$ cat config.mk
export PLATFORM = asap7
export DESIGN_NAME = pe_core
export DESIGN_NICKNAME = d
export VERILOG_FILES = /design/src/rtl/pe_pkg.sv /design/src/rtl/pe_alu.sv /design/src/rtl/pe_core.sv
export SDC_FILE = /design/constraint.sdc
export NUM_CORES = 2
export LEC_CHECK = 0
export BUFFER_PORTS_ARGS = -buffer_cell BUFx4_ASAP7_75t_R
export CAP_MARGIN = 30
export CORE_MARGIN = 1
export CORE_UTILIZATION = 45
export CORNER = TC
export CTS_CLUSTER_SIZE = 12
export DETAILED_ROUTE_END_ITERATION = 12
export PLACE_DENSITY_LB_ADDON = 0.15
export SYNTH_ARGS = -nofsm -noshare
export SYNTH_HDL_FRONTEND = slang
export SYNTH_HIERARCHICAL = 1
export SYNTH_MINIMUM_KEEP_SIZE = 0
export SYNTH_SLANG_ARGS = --single-unit
$ cat constraint.sdc
# times in ps, capacitances in fF
create_clock -name clk -period 4050 [get_ports clk]
set_input_delay 810 -clock clk [delete_from_list [all_inputs] [get_ports clk]]
set_output_delay 810 -clock clk [all_outputs]
set_load 5 [all_outputs]
$ cat src/rtl/pe_pkg.sv
// Shared encodings for the pe_core processing element: opcodes, namespaces,
// operand selects and the 16-bit instruction layout.
package pe_pkg;

    typedef enum logic [2:0] {
        OP_NOP  = 3'd0,
        OP_ADD  = 3'd1,
        OP_SUB  = 3'd2,
        OP_MUL  = 3'd3,
        OP_GT   = 3'd4,
        OP_PASS = 3'd5,
        OP_EOL  = 3'd6,
        OP_EOC  = 3'd7
    } op_t;

    typedef enum logic [1:0] {
        NS_INSTR   = 2'd0,
        NS_DATA    = 2'd1,
        NS_WEIGHT  = 2'd2,
        NS_INTERIM = 2'd3
    } ns_t;

    typedef enum logic [1:0] {
        SEL_DATA    = 2'd0,
        SEL_WEIGHT  = 2'd1,
        SEL_INTERIM = 2'd2,
        SEL_BUS     = 2'd3
    } sel_t;

    typedef enum logic {
        ST_IDLE = 1'b0,
        ST_RUN  = 1'b1
    } state_t;

    localparam int unsigned INST_LEN      = 16;
    localparam int unsigned DATA_DEPTH    = 8;
    localparam int unsigned WEIGHT_DEPTH  = 8;
    localparam int unsigned INTERIM_DEPTH = 4;
    localparam int unsigned NUM_PORTS     = 4;

    // Field order fixes bit positions: op[15:13] dst[12:10] src1[9:5] src2[4:0]
    typedef struct packed {
        sel_t       sel;
        logic [2:0] idx;
    } src_t;

    typedef struct packed {
        op_t        op;
        logic [2:0] dst;
        src_t       src1;
        src_t       src2;
    } inst_t;

    function automatic logic uses_src1(op_t op);
        return op inside {OP_ADD, OP_SUB, OP_MUL, OP_GT, OP_PASS};
    endfunction

    function automatic logic uses_src2(op_t op);
        return op inside {OP_ADD, OP_SUB, OP_MUL, OP_GT};
    endfunction

    function automatic logic writes_result(op_t op);
        return uses_src1(op);
    endfunction

endpackage

$ cat src/rtl/pe_alu.sv
// Combinational ALU for pe_core; arithmetic wraps at W bits, compare is unsigned.
module pe_alu
    import pe_pkg::*;
#(
    parameter int unsigned W = 16
) (
    input  logic [2:0]   op,
    input  logic [W-1:0] a,
    input  logic [W-1:0] b,
    output logic [W-1:0] result_c
);

    always_comb begin
        result_c = '0;
        case (op_t'(op))
            OP_ADD:  result_c = a + b;
            OP_SUB:  result_c = a - b;
            OP_MUL:  result_c = a * b;
            OP_GT:   result_c = W'(a > b);
            OP_PASS: result_c = a;
            default: result_c = '0;
        endcase
    end

endmodule

$ cat src/rtl/pe_core.sv
// TABLA-style processing element: preloaded local namespaces, then one
// instruction per cycle with bus-operand stalls, EOL looping and EOC stop.
module pe_core
    import pe_pkg::*;
#(
    parameter int unsigned peId        = 0,
    parameter int unsigned peIdLen     = 2,
    parameter int unsigned logNumPe    = 0,
    parameter int unsigned logNumPu    = 0,
    parameter int unsigned memDataLen  = 16,
    parameter int unsigned instAddrLen = 5
) (
    input  logic                  clk,
    input  logic                  reset,
    input  logic                  start,
    input  logic                  mem_wrt_valid,
    input  logic [peIdLen-1:0]    peId_mem_in,
    input  logic [1:0]            mem_data_type,
    input  logic [memDataLen-1:0] mem_data_input,
    output logic [memDataLen-1:0] mem_data_output,
    output logic                  inst_eoc,
    output logic                  inst_eol,
    input  logic [memDataLen-1:0] pe_neigh_data_in,
    input  logic                  pe_neigh_data_in_v,
    input  logic [memDataLen-1:0] pu_neigh_data_in,
    input  logic                  pu_neigh_data_in_v,
    input  logic [memDataLen-1:0] pe_bus_data_in,
    input  logic                  pe_bus_data_in_v,
    input  logic [memDataLen-1:0] gb_bus_data_in,
    input  logic                  gb_bus_data_in_v,
    output logic [memDataLen-1:0] pe_neigh_data_out,
    output logic                  pe_neigh_data_out_v,
    output logic [memDataLen-1:0] pu_neigh_data_out,
    output logic                  pu_neigh_data_out_v,
    output logic [memDataLen-1:0] pe_bus_data_out,
    output logic                  pe_bus_data_out_v,
    output logic [memDataLen-1:0] gb_bus_data_out,
    output logic                  gb_bus_data_out_v
);

    localparam int unsigned W          = memDataLen;
    localparam int unsigned IMEM_DEPTH = 1 << instAddrLen;

    if (memDataLen < INST_LEN || logNumPe + logNumPu > 16) begin : g_cfg_check
        $error("pe_core: memDataLen must be at least 16 and PE/PU counts sane");
    end

    state_t                 state, state_n;
    logic [instAddrLen-1:0] pc, pc_n;
    logic                   eoc_n;

    logic [W-1:0] imem    [IMEM_DEPTH];
    logic [W-1:0] dmem    [DATA_DEPTH];
    logic [W-1:0] wmem    [WEIGHT_DEPTH];
    logic [W-1:0] interim [INTERIM_DEPTH];

    logic [instAddrLen-1:0] iptr;
    logic [2:0]             dptr, wptr;
    logic [1:0]             tptr;

    logic [W-1:0]         bus_data [NUM_PORTS];
    logic [NUM_PORTS-1:0] bus_v;
    logic [W-1:0]         out_data [NUM_PORTS];
    logic [NUM_PORTS-1:0] out_v;

    inst_t        inst;
    src_t         src   [2];
    logic [W-1:0] opnd  [2];
    logic [1:0]   used, blocked;
    logic [W-1:0] alu_res;
    logic         stall_c, exec_c, eol_c, wr_int_c, wr_out_c, pre_wr_c;

    assign inst   = inst_t'(imem[pc][INST_LEN-1:0]);
    assign src[0] = inst.src1;
    assign src[1] = inst.src2;
    assign used   = {uses_src2(inst.op), uses_src1(inst.op)};

    assign bus_data[0] = pe_neigh_data_in;
    assign bus_data[1] = pu_neigh_data_in;
    assign bus_data[2] = pe_bus_data_in;
    assign bus_data[3] = gb_bus_data_in;
    assign bus_v       = {gb_bus_data_in_v, pe_bus_data_in_v, pu_neigh_data_in_v, pe_neigh_data_in_v};

    // Operand fetch; a used bus operand without valid blocks the instruction
    always_comb begin
        for (int i = 0; i < 2; i++) begin
            opnd[i]    = '0;
            blocked[i] = 1'b0;
            case (src[i].sel)
                SEL_DATA:    opnd[i] = dmem[src[i].idx];
                SEL_WEIGHT:  opnd[i] = wmem[src[i].idx];
                SEL_INTERIM: opnd[i] = interim[src[i].idx[1:0]];
                default: begin
                    opnd[i]    = bus_data[src[i].idx[1:0]];
                    blocked[i] = used[i] && !bus_v[src[i].idx[1:0]];
                end
            endcase
        end
    end

    assign stall_c  = |blocked;
    assign pre_wr_c = mem_wrt_valid && (peId_mem_in == peIdLen'(peId)) && (state == ST_IDLE);

    pe_alu #(.W(W)) u_alu (
        .op       (inst.op),
        .a        (opnd[0]),
        .b        (opnd[1]),
        .result_c (alu_res)
    );

    always_comb begin
        state_n  = state;
        pc_n     = pc;
        eoc_n    = inst_eoc;
        exec_c   = 1'b0;
        eol_c    = 1'b0;
        wr_int_c = 1'b0;
        wr_out_c = 1'b0;
        if (start) begin
            state_n = ST_RUN;
            pc_n    = '0;
            eoc_n   = 1'b0;
        end else if (state == ST_RUN && !stall_c) begin
            exec_c   = 1'b1;
            pc_n     = pc + instAddrLen'(1);
            wr_int_c = writes_result(inst.op) && !inst.dst[2];
            wr_out_c = writes_result(inst.op) && inst.dst[2];
            case (inst.op)
                OP_EOL: begin
                    pc_n  = '0;
                    eol_c = 1'b1;
                end
                OP_EOC: begin
                    state_n = ST_IDLE;
                    eoc_n   = 1'b1;
                end
                default: ;
            endcase
        end
    end

    always_ff @(posedge clk) begin
        if (reset) begin
            state    <= ST_IDLE;
            pc       <= '0;
            inst_eoc <= 1'b0;
            inst_eol <= 1'b0;
            out_v    <= '0;
        end else begin
            state    <= state_n;
            pc       <= pc_n;
            inst_eoc <= eoc_n;
            inst_eol <= eol_c;
            out_v    <= '0;
            if (wr_out_c) out_v[inst.dst[1:0]] <= 1'b1;
        end
    end

    // Namespace pointers, interim registers and output data
    always_ff @(posedge clk) begin
        if (reset) begin
            iptr     <= '0;
            dptr     <= '0;
            wptr     <= '0;
            tptr     <= '0;
            interim  <= '{default: '0};
            out_data <= '{default: '0};
        end else begin
            if (pre_wr_c) begin
                case (ns_t'(mem_data_type))
                    NS_INSTR:  iptr <= iptr + instAddrLen'(1);
                    NS_DATA:   dptr <= dptr + 3'd1;
                    NS_WEIGHT: wptr <= wptr + 3'd1;
                    NS_INTERIM: begin
                        interim[tptr] <= mem_data_input;
                        tptr          <= tptr + 2'd1;
                    end
                endcase
            end
            if (wr_int_c) interim[inst.dst[1:0]] <= alu_res;
            if (wr_out_c) out_data[inst.dst[1:0]] <= alu_res;
        end
    end

    // Instruction, data and weight contents survive reset
    always_ff @(posedge clk) begin
        if (!reset && pre_wr_c) begin
            case (ns_t'(mem_data_type))
                NS_INSTR:  imem[iptr] <= mem_data_input;
                NS_DATA:   dmem[dptr] <= mem_data_input;
                NS_WEIGHT: wmem[wptr] <= mem_data_input;
                default: ;
            endcase
        end
    end

    assign mem_data_output     = interim[0];
    assign pe_neigh_data_out   = out_data[0];
    assign pu_neigh_data_out   = out_data[1];
    assign pe_bus_data_out     = out_data[2];
    assign gb_bus_data_out     = out_data[3];
    assign pe_neigh_data_out_v = out_v[0];
    assign pu_neigh_data_out_v = out_v[1];
    assign pe_bus_data_out_v   = out_v[2];
    assign gb_bus_data_out_v   = out_v[3];

endmodule

==> flow_summary.json <==
{
  "cp.buffers_inverters": 7,
  "path_class": "flop to flop",
  "vias": 58203,
  "crit_required_ps": 4138,
  "slowest_delay_ps": 112,
  "dr.first_iter.drc_count": 1404,
  "hold_viol_final": 0,
  "dieArea_sq_mm": 0.00196,
  "setup_violations": 0,
  "busiest_layer": "M2",
  "grt_pass1_vias": 49921,
  "relSlewSlack_pct": 7.65,
  "yosysWarnings": 33,
  "cpMostUsedCell": "MAJx2",
  "rsz0062_at_grt": "no",
  "hpwl_mm": 13.3,
  "use_m2_pct": 30.4,
  "cts_hold_buf": 0,
  "io_pins": 178,
  "routabilityCongestion": 0.588,
  "cts_tree": "built",
  "die_y_um": 44.3,
  "ys_seq_elements": 926,
  "route.detailed.drc": 0,
  "use_m3_pct": 26.3,
  "drt-total-wl_mm": 21.6,
  "slowest_stage": "FAx1",
  "grt_util_all_layers_pct": 12.7,
  "vias_per_cell": 8.51,
  "root_buffer": "BUFx8",
  "clk_pin_slew_worst_paths_ps": 12,
  "numClockSinks": 926,
  "start_util_pct": 45.3,
  "worstHoldPathType": "flop to flop",
  "io_buffer_count": 177,
  "max_freq_mhz": 512,
  "worstSetupStartpointType": "flop",
  "seq_area_frac_synth_pct": 33.5,
  "core_area_sq_mm": 0.00178,
  "fin_nets": 6597,
  "netlist_area_sq_um": 806,
  "avgSynthCellArea_sq_um": 0.120,
  "syn_inst": 6706,
  "clk_latency_ps": 115,
  "tns_ps": 0,
  "ys_async_sr_fraction_pct": 0,
  "tightest_slew_ps": 296,
  "fp-row-count": 156,
  "drive_above_1_share_pct": 34.4,
  "crit_family": "adder cells",
  "numCtsBuffers": 87,
  "period_minus_slack_ps": 1953,
  "post_drt_wl_per_cell_um": 3.15,
  "drtPass1Iterations": 4,
  "syn-num-nets": 6882,
  "overflow": 0,
  "clock_path_buffers": 3,
  "cts_setup_buffers": 0,
  "synthToLayoutAreaGrowth_pct": 2.33,
  "synth.distinct_cells": 49,
  "finalClockSkew_ps": 16.8,
  "antennaDiodeCount": 0,
  "ys.flop_type": "DFFHQNx1",
  "crit_path_end_kind": "flop",
  "drv_slew": 0,
  "status": "complete, no violations",
  "drv_cap": 0,
  "cp_max_fo": 68,
  "die_w_um": 44.3,
  "htree_levels": 3,
  "ant_nets": 0,
  "min_period_over_period_pct": 48.2,
  "m4_usage_pct": 3.13,
  "grt_max_degree": 136,
  "grt_pass1_wl_mm": 31.0,
  "arrival_ps": 2041,
  "ctsResizeCount": 0
}
[cells in the final DEF, fill, tap and decap left out, types with 24 or more instances in the layout]
master / Yosys / final
OR2x2: 45 / 45
AO221x1: 45 / 45
AO21x1: 634 / 634
OA211x2: 538 / 538
BUFx3: 47 / 83
FAx1: 84 / 84
AND3x1: 78 / 78
INVx1: 550 / 547
BUFx16f: 0 / 78
AND2x2: 580 / 580
OR3x1: 340 / 340
OAI21x1: 31 / 31
AOI211x1: 68 / 68
OAI22x1: 27 / 27
NAND2x1: 894 / 894
XNOR2x2: 68 / 68
AO33x2: 25 / 25
MAJx2: 38 / 38
OA21x2: 453 / 453
DFFHQNx1: 926 / 923
XOR2x2: 33 / 33
AOI21x1: 24 / 24
BUFx4: 0 / 177
NOR2x1: 474 / 474
[cells by family (layout without fill, tap and decap cells)]
group,Yosys count,in the layout,share of synthesized area [%]
AO/OA/AOI/OAI,1896,1896,25.5
XOR/XNOR,114,114,2.29
adder cells (fa/ha/maj),122,122,2.75
buffers and inverters,1200,941,9.31
flip-flops,926,926,33.5
AND/OR/NAND/NOR,2448,2448,26.7
[state kept, by name, indices dropped and copies added (netlist names), 2 cells and up, named ones only]
register           cells
pe_bus_data_out       16
dptr                   3
dmem                 128
pe_neigh_data_out     16
pu_neigh_data_out     16
iptr                   5
mem_data_output       16
wptr                   3
interim               48
wmem                 128
pc                     5
out_v                  4
tptr                   2
imem                 512
gb_bus_data_out       16
[stage by stage]
step	worst slack, ps	hold slack, ps	instances	utilization (%)	instance area (sq um)
5_1_grt	2048	66.8	6838	46.3	825
3_5_place_dp	2093	64.8	6722	44.6	794
6_report	2097	65.7	6838	46.3	825
3_3_place_gp	2096	65.1	6722	44.6	794
2_1_floorplan	2248	63.7	6706	-	806
4_1_cts	2145	65.4	6837	46.3	824
[cell type report]
class	count	area (sq um)
Clock buffer	106	28.0
Clock inverter	9	2.60
Fill cell	9075	956
Inverter	556	24.5
Multi-Input combinational cell	4580	461
Sequential cell	926	270
Tap cell	391	11.4
Timing Repair Buffer	270	27.2
[synth_stat cells, types with 6 or more instances]
cell | instances | area share [%]
OAI21x1 | 31 | 0.45
AO33x2 | 25 | 0.45
AND3x1 | 78 | 0.85
AND2x2 | 580 | 6.3
XNOR2x2 | 68 | 1.4
BUFx6f | 16 | 0.29
OR2x2 | 45 | 0.49
FAx1 | 84 | 2.1
BUFx4f | 9 | 0.13
BUFx2 | 565 | 5.1
OA21x2 | 453 | 5.7
OA33x2 | 13 | 0.24
OR3x1 | 340 | 3.7
BUFx12f | 7 | 0.23
AO221x1 | 45 | 0.81
AO21x1 | 634 | 6.9
OR4x1 | 13 | 0.16
NAND2x1 | 894 | 9.7
OAI22x1 | 27 | 0.49
OR5x1 | 6 | 0.087
DFFHQNx1 | 926 | 34
MAJx2 | 38 | 0.62
BUFx3 | 47 | 0.51
AOI221x1 | 7 | 0.18
AO32x1 | 6 | 0.087
NOR2x1 | 474 | 5.1
AOI21x1 | 24 | 0.35
AND4x1 | 6 | 0.076
AOI211x1 | 68 | 1.5
XOR2x2 | 33 | 0.66
XNOR2x1 | 13 | 0.28
INVx1 | 550 | 3.0
AO222x2 | 10 | 0.22
OA211x2 | 538 | 7.8
[worst min-delay path: cells and delay by family, from the launching register on]
| kind | cells | cell delay (ps) |
|---|---|---|
| flip-flops | 1 | 52 |
| AO/OA/AOI/OAI | 1 | 16 |
| AND/OR/NAND/NOR | 1 | 10 |
[worst paths after layout]
kind	start	to	slack (ps)	cells after the start
worst min-delay path	imem[2][2]	imem[2][2]	66	2
worst max register to register	flop	mem_data_output[14]	2097	39
worst min register to register	imem[2][2]	imem[2][2]	66	2
worst max-delay path	flop	mem_data_output[14]	2097	39
[routing by layer]
metal / vias to the layer above / wire length (um)
M1: 21525 / -
M2: 33132 / 8570
M3: 3191 / 10500
M4: 351 / 1950
M5: 4 / 518
M6: 0 / 3
M7: - / 0
Power is not shown: default switching activity piles up to over one toggle a cycle in this logic, so the estimate is an artifact.
